[config.mk]
export PLATFORM = ihp-sg13g2
export DESIGN_NAME = bound_flasher_core
export DESIGN_NICKNAME = d
export VERILOG_FILES = /design/src/rtl/bound_flasher_core.sv
export SDC_FILE = /design/constraint.sdc
export NUM_CORES = 1
export LEC_CHECK = 0
export BUFFER_PORTS_ARGS = -buffer_cell sg13g2_buf_2
export CORE_MARGIN = 17
export CORE_UTILIZATION = 36
export CTS_CLUSTER_SIZE = 7
export DETAILED_ROUTE_END_ITERATION = 12
export MAX_ROUTING_LAYER = Metal4
export PLACE_DENSITY_LB_ADDON = 0.05
export SLEW_MARGIN = 40
export SYNTH_ARGS = -nofsm -noshare
export SYNTH_HDL_FRONTEND = slang
export SYNTH_SLANG_ARGS = --single-unit
[constraint.sdc]
create_clock -name clk -period 2.05 [get_ports clk]
set_input_delay 0.5125 -clock clk [delete_from_list [all_inputs] [get_ports clk]]
set_output_delay 0.5125 -clock clk [all_outputs]
set_load 0.02 [all_outputs]
[src/rtl/bound_flasher_core.sv]
// Bound flasher lamp sequencer. Steps a thermometer-coded lamp bar up and down
// between fixed bound points once per flick request. Flick at the low or high
// bound point while rising in S1/S3 reverses the bar (kickback). All outputs are
// registered, so there is no combinational path from flick to the lamps.
module bound_flasher_core #(
    parameter int LAMP_W = 16,
    parameter int P_LO   = 5,
    parameter int P_HI   = 10
) (
    input  logic              clk,
    input  logic              rst_n,
    input  logic              flick,
    output logic [LAMP_W-1:0] lamp,
    output logic              busy,
    output logic [3:0]        state
);

    localparam int CW = $clog2(LAMP_W + 1);

    typedef enum logic [3:0] {
        IDLE = 4'd0,
        S1   = 4'd1,
        S2   = 4'd2,
        S3   = 4'd3,
        S4   = 4'd4,
        S5   = 4'd5,
        S6   = 4'd6,
        KB1  = 4'd7,
        KB3  = 4'd8
    } state_t;

    state_t            r_state;
    state_t            w_state_nxt;
    logic [CW-1:0]     r_cnt;
    logic [CW-1:0]     w_cnt_nxt;
    logic [LAMP_W-1:0] r_lamp;
    logic              r_busy;
    logic              w_kick;

    // Rising states count up, everything else counts down.
    function automatic logic is_up(input state_t s);
        return (s == S1) || (s == S3) || (s == S5);
    endfunction

    // Count value at which each state hands over to its successor.
    function automatic logic [CW-1:0] target_of(input state_t s);
        case (s)
            S1:       return CW'(LAMP_W);
            S2, KB3:  return CW'(P_LO);
            S3:       return CW'(P_HI + 1);
            S5:       return CW'(P_LO + 1);
            default:  return '0;
        endcase
    endfunction

    // Successor once the target has been displayed for one cycle.
    function automatic state_t next_of(input state_t s);
        case (s)
            S1:      return S2;
            S2:      return S3;
            S3:      return S4;
            S4:      return S5;
            S5:      return S6;
            KB1:     return S1;
            KB3:     return S3;
            default: return IDLE;
        endcase
    endfunction

    // Thermometer decode: the c lowest lamps lit.
    function automatic logic [LAMP_W-1:0] thermo(input logic [CW-1:0] c);
        logic [LAMP_W-1:0] t;
        for (int i = 0; i < LAMP_W; i++) begin
            t[i] = (CW'(i) < c);
        end
        return t;
    endfunction

    // Kickback only applies while rising in S1/S3 at one of the two bound points.
    assign w_kick = flick && ((r_state == S1) || (r_state == S3)) &&
                    ((r_cnt == CW'(P_LO + 1)) || (r_cnt == CW'(P_HI + 1)));

    // Next state and count; priority is start, kickback, target reached, step.
    always_comb begin
        // NOTE: defaults first so every path assigns both signals and no latch is inferred.
        w_state_nxt = IDLE;
        w_cnt_nxt   = '0;
        case (r_state)
            IDLE: begin
                if (flick) begin
                    w_state_nxt = S1;
                    w_cnt_nxt   = CW'(1);
                end
            end
            S1, S2, S3, S4, S5, S6, KB1, KB3: begin
                if (w_kick) begin
                    w_state_nxt = (r_state == S1) ? KB1 : KB3;
                    w_cnt_nxt   = r_cnt - CW'(1);
                end else if (r_cnt == target_of(r_state)) begin
                    w_state_nxt = next_of(r_state);
                    if (next_of(r_state) != IDLE) begin
                        w_cnt_nxt = is_up(next_of(r_state)) ? r_cnt + CW'(1) : r_cnt - CW'(1);
                    end
                end else begin
                    w_state_nxt = r_state;
                    w_cnt_nxt   = is_up(r_state) ? r_cnt + CW'(1) : r_cnt - CW'(1);
                end
            end
            // Illegal encodings fall back to IDLE with the bar dark.
            default: ;
        endcase
    end

    // State, count and decoded outputs registered together under synchronous reset.
    always_ff @(posedge clk) begin
        // NOTE: non-blocking assignments so every register samples pre-edge values.
        if (!rst_n) begin
            r_state <= IDLE;
            r_cnt   <= '0;
            r_lamp  <= '0;
            r_busy  <= 1'b0;
        end else begin
            r_state <= w_state_nxt;
            r_cnt   <= w_cnt_nxt;
            r_lamp  <= thermo(w_cnt_nxt);
            r_busy  <= (w_state_nxt != IDLE);
        end
    end

    assign lamp  = r_lamp;
    assign busy  = r_busy;
    assign state = r_state;

endmodule

== Yosys cells after proc, flatten, opt, wreduce, memory -nomap -nowiden ==
Index checks and enable logic that the tools add are counted.

* Reduce and logical (&&, ||, !) cells: 12
* Equal/unequal tests: 14
* $lt $le $gt $ge: 16
* Multiplexer cells: 23
* $add $sub $neg: 2

{| class="wikitable"
|+ Operators by type and width
! kind !! count
|-
| 4-bit by 5-bit < comparator with 1-bit output (first input constant) || 8
|-
| 4-bit two-way mux || 10
|-
| 5-bit two-way mux || 7
|-
| 4-bit by 3-bit == test with 1-bit output (second input constant) || 5
|-
| 3-bit by 5-bit < comparator with 1-bit output (first input constant) || 4
|-
| 5-bit one-hot mux with 4 select lines || 1
|-
| 3-bit one-hot mux with 6 select lines || 1
|-
| 4-bit by 2-bit == test with 1-bit output (second input constant) || 3
|-
| 1-bit by 5-bit < comparator with 1-bit output (first input constant) || 2
|-
| 2-bit by 5-bit < comparator with 1-bit output (first input constant) || 2
|-
| 5-bit one-hot mux with 2 select lines || 1
|-
| 4-bit by 1-bit == test with 1-bit output (second input constant) || 2
|-
| 4-bit one-hot mux with 2 select lines || 1
|-
| 4-bit nonzero test || 2
|-
| 8-bit OR reduction || 1
|-
| 5-bit by 1-bit adder with 5-bit output (second input constant) || 1
|-
| 5-bit by 3-bit == test with 1-bit output (second input constant) || 1
|-
| 5-bit by 4-bit == test with 1-bit output (second input constant) || 1
|-
| 5-bit == test || 1
|-
| 1-bit logical OR || 5
|-
| 5-bit by 1-bit subtractor with 5-bit output (second input constant) || 1
|-
| 4-bit == test (second input constant) || 1
|-
| 4-bit zero test || 1
|-
| 1-bit logical AND || 2
|-
| 2 further kinds || 3
|}

* Bits of input ports: 3
* Output and inout port bits: 21
* Register bits: 26
* Word-level logic and storage cells: 71

== Depth between registers and ports, before layout ==
Gate-level depths: netlist of the first run.

* Word-level depth: 24
* Depth in mapped cells: 12

== Worst setup path before layout of the first run ==
No wires, ideal clock.

* Kind: reg-to-reg
* From: reg r_state[0], in the netlist state[0]
* To: reg r_lamp[10], in the netlist lamp[10]
* Setup time: 119 ps
* Data arrival time: 1545 ps
* Stages on the path, launching flop included: 11
* Setup slack: 386 ps
* Clock period less this slack: 1664 ps
* Path buffers: 2
* Data required time: 1931 ps
* Cell sequence: dfrbpq_1 nor2b_2 buf_8 mux2_1 mux2_1 a221oi_1 buf_2 mux2_1 nor3_1 nor2_1 a21o_1

* Longest elaborated chain between the ends: 16

{| class="wikitable"
|+ RTL lines
! element !! line !! RTL
|-
| start: declaration || 32 || <nowiki>state_t r_state;</nowiki>
|-
| start signal: assignment || 123 || <nowiki>r_state <= w_state_nxt;</nowiki>
|-
| 4-bit by 2-bit == test with 1-bit output / 4-bit == test (equally long branches) || 47, 58, 88 ||
|-
| 2-bit OR reduction (no source line) || - ||
|-
| 3-bit one-hot mux with 6 select lines || 58 || <nowiki>case (s)</nowiki>
|-
| 4-bit two-way mux || 101 || <nowiki>if (next_of(r_state) != IDLE) begin</nowiki>
|-
| 4-bit two-way mux || 99 || <nowiki>end else if (r_cnt == target_of(r_state)) begin</nowiki>
|-
| 4-bit two-way mux || 96 || <nowiki>if (w_kick) begin</nowiki>
|-
| 4-bit two-way mux || 88 || <nowiki>case (r_state)</nowiki>
|-
| 4-bit by 1-bit == test with 1-bit output / 4-bit by 2-bit == test with 1-bit output (equally long branches) || 42 || <nowiki>return (s == S1) || (s == S3) || (s == S5);</nowiki>
|-
| 1-bit logical OR (2 in series) || 42 ||
|-
| 5-bit two-way mux || 102 || <nowiki>w_cnt_nxt = is_up(next_of(r_state)) ? r_cnt + CW'(1) : r_cnt - CW'(1);</nowiki>
|-
| 5-bit two-way mux || 101 ||
|-
| 5-bit two-way mux || 99 ||
|-
| 5-bit two-way mux || 96 ||
|-
| 5-bit one-hot mux with 2 select lines (*) || 88 ||
|-
| 4-bit by 5-bit < comparator with 1-bit output (*) || 74 || <nowiki>t[i] = (CW'(i) < c);</nowiki>
|-
| end signal: assignment || 125 || <nowiki>r_lamp <= thermo(w_cnt_nxt);</nowiki>
|-
| end: declaration || 36 || <nowiki>logic [LAMP_W-1:0] r_lamp;</nowiki>
|}

Mark *: on every way between the ends. The rest lies on a longest branch, timed or not. The select of a mux whose other input is x is not followed.
A chain may end at the register's enable or synchronous reset.

== Worst setup path after layout of the first run ==
* From: reg r_state[2], in the netlist state[2]
* To: reg r_lamp[0], in the netlist lamp[0]

* Longest elaborated chain between the ends: 16

{| class="wikitable"
|+ RTL lines
! element !! line
|-
| 4-bit by 2-bit == test with 1-bit output / 4-bit == test (equally long branches) || 47, 58, 88
|-
| 2-bit OR reduction (no source line) || -
|-
| 3-bit one-hot mux with 6 select lines || 58
|-
| 4-bit two-way mux || 101
|-
| 4-bit two-way mux || 99
|-
| 4-bit two-way mux || 96
|-
| 4-bit two-way mux || 88
|-
| 4-bit by 1-bit == test with 1-bit output / 4-bit by 2-bit == test with 1-bit output (equally long branches) || 42
|-
| 1-bit logical OR (2 in series) || 42
|-
| 5-bit two-way mux || 102
|-
| 5-bit two-way mux || 101
|-
| 5-bit two-way mux || 99
|-
| 5-bit two-way mux || 96
|-
| 5-bit one-hot mux with 2 select lines (*) || 88
|-
| 1-bit by 5-bit < comparator with 1-bit output (*) || 74
|}

Marked as above.

==> flow_summary.yaml, run 1 <==
status:
  status: "finished clean"
floorplan:
  start_util_pct: 38.05
  die_x_um: 133.1
  row_count: 25
  core_area_um2: 9299
  die_area_um2: 17720
  fp.dieH_um: 133.1
  ioPinCount: 24
  tap_cells: 0
layout:
  insertedDiodeCount: 0
  drive_gt1_share_pct: 11.54
  final_area_um2: 4110
  nNetsFinal: 340
  synthToLayoutAreaGrowth_pct: 16.15
synth:
  ys_ff_latch: 25
  synth_cells: 262
  ys_seq_area_share_pct: 34.62
  syn_avg_cell_area_um2: 13.50
  ys_warn_count: 1
  syn-cell-area_um2: 3538
  yosysUniqueCellTypes: 34
  synth_top_flop_cell: "dfrbpq_1"
place:
  place_area_um2: 3992
  io_buffers: 23
  gp_congestion: 0.5576
  dp_hpwl_um: 6270
  dp_worst_setup_slack_ns: 0.1440
clock_network:
  clk_path_buf_depth: 2
  tritoncts: "done"
  htree_num_levels: 2
  clk_pin_slew_ns: 0.05
  cts.sinks: 25
  numCtsBuffers: 5
  cts-root-buf: "buf_4"
  clk_latency_ns: 0.20
critical_path:
  cp.arrival_ns: 1.93
  rrSetupSlack_ns: 0.20
  r2r-end: "lamp[0]"
  reg2regPathDepth: 10
  cp_top_family: "multiplexers"
  cp.required_ns: 2.13
  critPathMaxStageDelay_ns: 0.26
  critPathLaunchType: "flip-flop"
  crit_start: "state[2]"
  crit_path_end: "lamp[0]"
  r2r_start: "state[2]"
  critical_path_cell_count: 10
  path_cells: "buf_1, mux2_1, mux2_1, a221oi_1, buf_1, buf_2, mux2_2, or2_1, o21ai_1, nand2_1"
  crit_fanout: 8
  cp-end-kind: "flip-flop"
  worstSetupPathType: "flip-flop to flip-flop"
  slowest_stage: "dfrbpq_1"
  critPathBufInv: 3
timing:
  drv_slew: 0
  tightest_slew_ns: 0.2552
  setup_slack_ns: 0.2017
  hold_viol_final: 0
  tns_ns: 0
  rsz0062_at_grt: "false"
  drv_fanout: 0
  setup_viol: 0
  period_minus_slack_ns: 1.848
  fin_crit_sh_pct: 90.16
  finClkSkew_ns: 0.007900
  max_freq_mhz: 541.1
  max_slew_margin_pct: 89.82
power_and_ir_drop:
  power_uw: 3020
  power_density_nw_per_um2: 734.8
  ir_drop_mv: 5.922
  p_leak_uw: 0.3315
route:
  vias_per_cell: 5.870
  wl_per_cell_um: 22.88
  ant_nets: 0
  wl_um: 7732
  drcViolationCount: 0
  vias: 1984
  drt-initial-drc-count: 92
  drtPass1Iterations: 4
grt:
  grt_pass1_wl_um: 12730
  grt_pass1_vias: 2073
  grt_max_degree: 9
  antenna_found_initial: 0
  globalRouteOverflowTotal: 0
  grtUsageTotal_pct: 8.688
flow_run:
  cap_violations: 0
worst_hold_path:
  hold_path.class: "flip-flop to flip-flop"
[repair_timing]
item / CTS / global route
hold buffers: 0 / 0
setup endpoints to repair: 0 / 12
resized for setup: 0 / 3
setup buffers: 0 / 3
[cell usage in the layout, fill, tap and decap left out]
master    instances
nand3b_1          5
a21oi_2           1
nor3_1           10
dfrbpq_1         24
nand2b_1         12
nand2b_2          1
xnor2_1           7
tiehi            25
or2_1             4
buf_1            37
inv_1            17
or3_1             1
mux2_1            7
nand4_1           9
a21oi_1          19
and2_1            8
nor2b_2           1
mux2_2            1
a221oi_1          7
o21ai_1          26
nor2b_1          10
and4_1            1
buf_2            27
and3_1            2
a21o_1            6
nor4_1            3
nor3_2            1
nor2_1           18
dfrbpq_2          1
nor2_2            1
nand2_1          23
buf_4             5
nand3_1          11
a22oi_1           7
[flip-flops by register name, indices dropped and copies added, names as in the netlist]
register and flops:
lamp 15, r_cnt 5, state 4, busy 1
[per-layer routing]
metal / GRT usage [%] / vias to the layer above / wire (µm) / part of all wire (%)
Metal1: - / 1061 / - / -
Metal2: 15.04 / 907 / 3979 / 51
Metal3: 10.46 / 16 / 3649 / 47
Metal4: 0 / 0 / 103 / 1.3
Metal5: - / - / 0 / 0
[logic make-up (layout without fill, tap and decap cells)]
| family | count (synthesis) | in the layout | share of synthesized area [%] |
|---|---|---|---|
| buf+inv | 34 | 86 | 8.001 |
| simple gates | 121 | 121 | 31.03 |
| xor+xnor | 7 | 7 | 2.872 |
| flops | 25 | 25 | 34.62 |
| mux | 8 | 8 | 4.154 |
| compound gates | 66 | 66 | 19.12 |
| other cells | 1 | 25 | 0.2051 |
[where the power goes]
part | internal (µW) | switching (µW)
sequential | 891 | 68.1
combinational | 736 | 1120
clock | 94.7 | 109
[cells in the mapped netlist, drive strengths merged (5+ instances only)]
library cell  number  share of area [%]
a21o               6                2.2
a21oi             20                5.3
a221oi             7                2.9
a22oi              7                2.1
and2               8                2.1
buf               20                5.8
dfrbpq            25                 35
inv               14                2.2
mux2               8                4.2
nand2             23                4.7
nand2b            13                3.5
nand3             11                2.8
nand3b             5                1.8
nand4              9                2.8
nor2              19                4.0
nor2b             11                2.9
nor3              11                3.0
o21ai             26                6.7
xnor2              7                2.9
[per-stage QoR]
| step | utilization, % | hold slack (ns) | cells |
|---|---|---|---|
| after global routing | 44.20 | 0.5192 | 338 |
| final | 44.20 | 0.4838 | 338 |
| after global placement | 42.93 | 0.4763 | 327 |
| after floorplan | - | 0.5021 | 286 |
| after detailed placement | 42.93 | 0.4679 | 327 |
| after CTS | 43.88 | 0.4840 | 335 |
[worst min-delay path, stage by stage, from the launching register on]
cell,delay (ns)
dfrbpq_2,0.24
nor2b_2,0.08
nand3_1,0.07
a21oi_1,0.06
[layout make-up]
| type | count | area (µm²) |
|---|---|---|
| tie cells | 25 | 181.4 |
| repair buffers | 64 | 513.5 |
| flip-flops and latches | 25 | 1227 |
| fillers | 622 | 5189 |
| clock buffers | 5 | 72.58 |
| inverters | 14 | 76.20 |
| multi-input cells | 202 | 2023 |
| clock inverters | 3 | 16.33 |
[worst min path at each step]
stage,end,cells after the start,startpoint,slack (ns)
3_3_place_gp,state[0],3,state[0],0.48
5_1_grt,state[0],3,state[0],0.52
6_report,state[0],3,state[3],0.48
3_5_place_dp,state[0],3,state[0],0.47
4_1_cts,state[0],3,state[0],0.48
2_1_floorplan,state[0],4,state[3],0.50
Note: power is estimated with default switching activity, not from simulation.
==> inputs of run 2 (changes only) <==
ABC_AREA = 1   (was not set)
==> run 2 against run 1 <==
Count of clock-buffer cells in the layout did not move. Synthesized cell count shrank 21%. Design area down 22%. Synthesized area down 21%. Sequential share of layout area increased by 8.2 points. Final cell count shrank 23%. Via count is 32% lower. Setup slack better by 0.062 ns. First-iteration DRC count fell by 29%. Core utilization is 0.16 points higher. Largest power group is now registers.
==> flow_summary.yaml, run 2 <==
status:
  status: "finished clean"
route:
  drcViolationCount: 0
  metal2_length_um: 2729
  drtPass1Iterations: 4
  wl_per_cell_um: 19.15
  ant_nets: 0
  wl_metal4_um: 46
  dr_wl_metal3_um: 2204
  vias_per_cell: 5.208
  drt-initial-drc-count: 65
  vias: 1354
  wl_um: 4980
power_and_ir_drop:
  p_leak_uw: 0.2611
  power_density_nw_per_um2: 442.7
  ir_drop_mv: 6.349
floorplan:
  fp.dieH_um: 121.9
  tap_cells: 0
  row_count: 22
  die_x_um: 121.9
  start_util_pct: 38.29
  die_area_um2: 14860
  ioPinCount: 24
  core_area_um2: 7265
timing:
  rsz0062_at_grt: "false"
  fin_crit_sh_pct: 87.15
  finClkSkew_ns: 0.001596
  drv_fanout: 0
  max_slew_margin_pct: 88.93
  setup_slack_ns: 0.2633
  drv_slew: 0
  setup_viol: 0
  hold_viol_final: 0
  period_minus_slack_ns: 1.787
  tns_ns: 0
  tightest_slew_ns: 0.2776
  max_freq_mhz: 559.7
synth:
  ys_ff_latch: 25
  yosysTopAreaCell: "dfrbpq_1"
  syn-cell-area_um2: 2781
  synth.area.top_cells: "dfrbpq_1 44%, nand2_1 12%, nand3_1 8.5%"
  syn_avg_cell_area_um2: 13.44
  synth_top_flop_cell: "dfrbpq_1"
  yosysUniqueCellTypes: 26
  ys_warn_count: 1
  yosysTopAreaCellShare_pct: 44.03
  synth_most_common_cell: "nand2_1"
  synth_cells: 207
  ys_seq_area_share_pct: 44.03
  synthTopCellsByCount: "47 x nand2_1, 26 x nand3_1, 25 x dfrbpq_1, 23 x inv_1, 23 x nor2_1"
grt:
  globalRouteOverflowTotal: 0
  grt_pass1_vias: 1413
  grtUsageTotal_pct: 6.953
  grt_pass1_wl_um: 8193
  antenna_found_initial: 0
  grt_max_degree: 9
critical_path:
  r2r_start: "state[0]"
  worstSetupPathType: "flip-flop to flip-flop"
  cp.required_ns: 2.11
  cp-end-kind: "flip-flop"
  rrSetupSlack_ns: 0.26
  cp.arrival_ns: 1.85
  crit_fanout: 8
  reg2regPathDepth: 11
  critPathLaunchType: "flip-flop"
  r2r-end: "lamp[10]"
layout:
  synthToLayoutAreaGrowth_pct: 15.85
  final_common_cell: "nand2_1"
  layout.cells.most_common_list: "47 x nand2_1, 26 x inv_1, 26 x nand3_1"
  largest_register_ffs: 15
  n_fill_cell: 472
  insertedDiodeCount: 0
  drive_gt1_share_pct: 16.92
  nNetsFinal: 262
clock_network:
  cts_setup_buffers: 0
  cts.sinks: 25
  htree_num_levels: 2
  cts-root-buf: "buf_4"
  numCtsBuffers: 5
  clk_pin_slew_ns: 0.05
  holdBufCountCts: 0
  cts.repair.resized: 0
  clk_latency_ns: 0.19
  clk_path_buf_depth: 2
  tritoncts: "done"
worst_hold_path:
  hold_path.class: "flip-flop to flip-flop"
  worstHoldStart: "state[3]"
  hold-path-endpoint: "state[3]"
  min_path_cells: 2
place:
  gp_congestion: 0.5677
  dp_worst_setup_slack_ns: 0.2738
  io_buffers: 23
  dp_hpwl_um: 4112
flow_run:
  cap_violations: 0
## run 2: cell count changes after synthesis, sizes merged, moves of 9 or more
cell    delta
o21ai     -21
nand2b    -11
inv        +9
nand2     +33
nand3     +15
buf       -17
## run 2: worst max-delay path by stage
| stage | startpoint | end | slack [ns] | cells after the start |
|---|---|---|---|---|
| detailed placement | state[0] | lamp[10] | 0.27 | 11 |
| CTS | state[0] | lamp[10] | 0.25 | 11 |
| global route | state[0] | lamp[10] | 0.001 | 13 |
| finish | state[0] | lamp[10] | 0.26 | 11 |
| global placement | state[0] | lamp[10] | 0.19 | 11 |
| floorplan | state[0] | lamp[12] | 0.56 | 13 |
## run 2: cells by family after synthesis
family,Yosys count,share of synthesized area [%]
XOR/XNOR,6,3.131
other,1,0.2609
buffers and inverters,26,5.871
flip-flops,25,44.03
AO/OA/AOI/OAI,22,7.893
AND/OR/NAND/NOR,126,38.16
multiplexers,1,0.6523
## run 2: cell type report
cell class	count	area (µm²)	area share, %
Timing Repair Buffer	24	215.9	6.700
Clock buffer	5	72.58	2.252
Multi-Input combinational cell	155	1386	43.02
Tie cell	25	181.4	5.631
Inverter	23	125.2	3.885
Clock inverter	3	16.33	0.5068
Sequential cell	25	1225	38.01
## run 2: routing by layer
layer	up-vias	GRT usage [%]	part of all wire, %
Metal1	764	-	-
Metal2	579	12.32	55
Metal3	11	8.175	44
Metal4	0	0	0.92
Metal5	-	-	0
## run 2: worst max-delay path, cell delays in order (launching register included)
cell	delay (ns)
dfrbpq_1	0.26
nor2_2	0.12
nand3_1	0.27
nand4_1	0.14
nand2_2	0.07
nor2b_2	0.10
nand2_2	0.14
nand2_1	0.06
nand2_1	0.07
a21oi_2	0.15
nand2_1	0.17
o21ai_1	0.12
## run 2: through the flow
step | cell area (µm²) | hold slack [ns] | power, µW | instances | util, %
after floorplan | 2956 | 0.4249 | 1123 | 231 | -
after global placement | 3133 | 0.4094 | 1252 | 252 | 43.13
after detailed placement | 3133 | 0.4157 | 1244 | 252 | 43.13
after CTS | 3222 | 0.4344 | 1445 | 260 | 44.36
after global routing | 3222 | 0.4761 | 1524 | 260 | 44.36
final | 3222 | 0.4257 | 1426 | 260 | 44.36
## run 2: where the power goes
part	total, µW	internal (µW)	switching (µW)
clock network	198	94.5	103
registers	798	772	26.0
logic	430	153	277
==> inputs of run 3 (changes only) <==
CELL_PAD_IN_SITES_DETAIL_PLACEMENT = 1   (was not set)
CELL_PAD_IN_SITES_GLOBAL_PLACEMENT = 1   (was not set)
PLACE_DENSITY_LB_ADDON = 0.1   (was 0.05)
REMOVE_ABC_BUFFERS = 1   (was not set)
==> run 3 against run 2 <==
Via count grew 4.6%. Sequential power is essentially flat. Fmax shrank 2.8%. Largest cell class unchanged. Combinational power grew 5.3%. Critical path type unchanged. Core utilization grew 0.55 points.
==> flow_summary.yaml, run 3 (synthesized netlist as in run 2, its figures left out) <==
critical_path:
  cp_common_cell: "nand2_1"
  crit_path_end: "lamp[12]"
  r2r-end: "lamp[12]"
  r2r_start: "r_cnt[1]"
  reg2regPathDepth: 13
  crit_start: "r_cnt[1]"
  crit_fanout: 8
  slowest_stage: "dfrbpq_1"
  rrSetupSlack_ns: 0.21
  critical_path_cell_count: 13
  cp-end-kind: "flip-flop"
  cp.required_ns: 2.12
  critPathMaxStageDelay_ns: 0.25
  cp.arrival_ns: 1.91
  cp_top_family: "simple AND/OR/NAND/NOR gates"
  critPathLaunchType: "flip-flop"
  critPathBufInv: 0
  worstSetupPathType: "flip-flop to flip-flop"
  path_cells: "nand2_1, nor2_2, nand2_1, nand2_1, nand2_1, nor2_1, nor2b_2, nand2_2, nand2_2, nand3_1, a21oi_2, nand2_2, nor2_1"
layout:
  nNetsFinal: 267
  synthToLayoutAreaGrowth_pct: 17.29
  insertedDiodeCount: 0
  n_fill_cell: 562
  largest_register_ffs: 15
  drive_gt1_share_pct: 16.98
  final_common_cell: "nand2_1"
  final_core_util_pct: 44.91
  multiInputGateArea_um2: 1390
  layout.cells.most_common_list: "47 x nand2_1, 26 x inv_1, 26 x nand3_1"
  regArea_um2: 1225
power_and_ir_drop:
  ir_drop_mv: 3.393
  p_leak_uw: 0.2333
  power_density_nw_per_um2: 443.9
floorplan:
  start_util_pct: 38.29
  fp.dieH_um: 121.9
  die_x_um: 121.9
  tap_cells: 0
  die_area_um2: 14860
  core_area_um2: 7265
  row_count: 22
  ioPinCount: 24
place:
  dp_hpwl_um: 4543
  gp_congestion: 0.5806
  io_buffers: 23
  dp_worst_setup_slack_ns: 0.2361
route:
  vias: 1416
  drt-initial-drc-count: 34
  metal2_length_um: 2894
  vias_per_cell: 5.343
  drcViolationCount: 0
  highest_layer: "Metal4"
  dr_wl_metal3_um: 2626
  ant_nets: 0
  wl_metal4_um: 63
  wl_um: 5584
  wl_per_cell_um: 21.07
  drtPass1Iterations: 4
worst_hold_path:
  hold_path.class: "flip-flop to flip-flop"
timing:
  drv_fanout: 0
  hold_slack_ns: 0.4287
  max_freq_mhz: 544.0
  max_slew_margin_pct: 89.16
  rsz0062_at_grt: "false"
  tns_ns: 0
  setup_slack_ns: 0.2119
  fin_crit_sh_pct: 89.66
  period_minus_slack_ns: 1.838
  hold_viol_final: 0
  setup_viol: 0
  drv_slew: 0
  tightest_slew_ns: 0.2719
  finClkSkew_ns: 0.002702
grt:
  grt_pass1_vias: 1586
  grt_pass1_wl_um: 8978
  globalRouteOverflowTotal: 0
  grtUsageTotal_pct: 7.664
  antenna_found_initial: 0
  grt_max_degree: 9
status:
  status: "finished clean"
clock_network:
  tritoncts: "done"
  htree_num_levels: 2
  holdBufCountCts: 0
  cts.sinks: 25
  clk_latency_ns: 0.19
  clk_pin_slew_ns: 0.05
  clk_path_buf_depth: 2
  cts-root-buf: "buf_4"
  numCtsBuffers: 5
flow_run:
  cap_violations: 0
==> run 3: per-layer routing <==
layer | up-vias | track usage (%)
Metal1 | 771 | -
Metal2 | 632 | 12.60
Metal3 | 13 | 9.755
Metal4 | 0 | 0
Metal5 | - | -
==> run 3: stage by stage <==
stage                     instance area [µm²]  total power, µW  instances
final                                    3262             1448        265
after global routing                     3262             1547        265
after detailed placement                 3148             1255        254
after floorplan                          2918             1116        228
after global placement                   3148             1256        254
after CTS                                3237             1459        262
==> run 3: cell type report <==
type / count / share of cell area [%]
clock inverter: 3 / 0.5006
sequential: 25 / 37.54
timing repair buffer: 29 / 7.731
multi-input combinational: 155 / 42.60
clock buffer: 5 / 2.225
tie: 25 / 5.562
inverter: 23 / 3.838
==> run 3: worst reg2reg max path, stage by stage (launching register included) <==
cell,delay [ns]
dfrbpq_1,0.25
nand2_1,0.18
nor2_2,0.12
nand2_1,0.07
nand2_1,0.05
nand2_1,0.05
nor2_1,0.09
nor2b_2,0.17
nand2_2,0.15
nand2_2,0.06
nand3_1,0.15
a21oi_2,0.18
nand2_2,0.12
nor2_1,0.08
==> run 3: how the worst min path moves through the flow <==
stage | from | endpoint | slack (ns) | cells after the start
floorplan | state[3] | state[3] | 0.42 | 2
global placement | state[3] | state[3] | 0.45 | 2
detailed placement | state[3] | state[3] | 0.42 | 2
CTS | state[3] | state[3] | 0.44 | 2
global route | state[3] | state[3] | 0.47 | 2
finish | state[3] | state[3] | 0.43 | 2
==> run 3: report_power, final <==
| part | total (µW) | internal (µW) | switching [µW] |
|---|---|---|---|
| combinational | 453 | 157 | 296 |
| sequential | 795 | 772 | 23.1 |
| clock | 200 | 94.5 | 105 |
==> run 3: repair_timing <==
item                                    CTS  global route
gates resized for setup                   0             1
setup buffers                             0             3
endpoints found under the setup margin    0             6
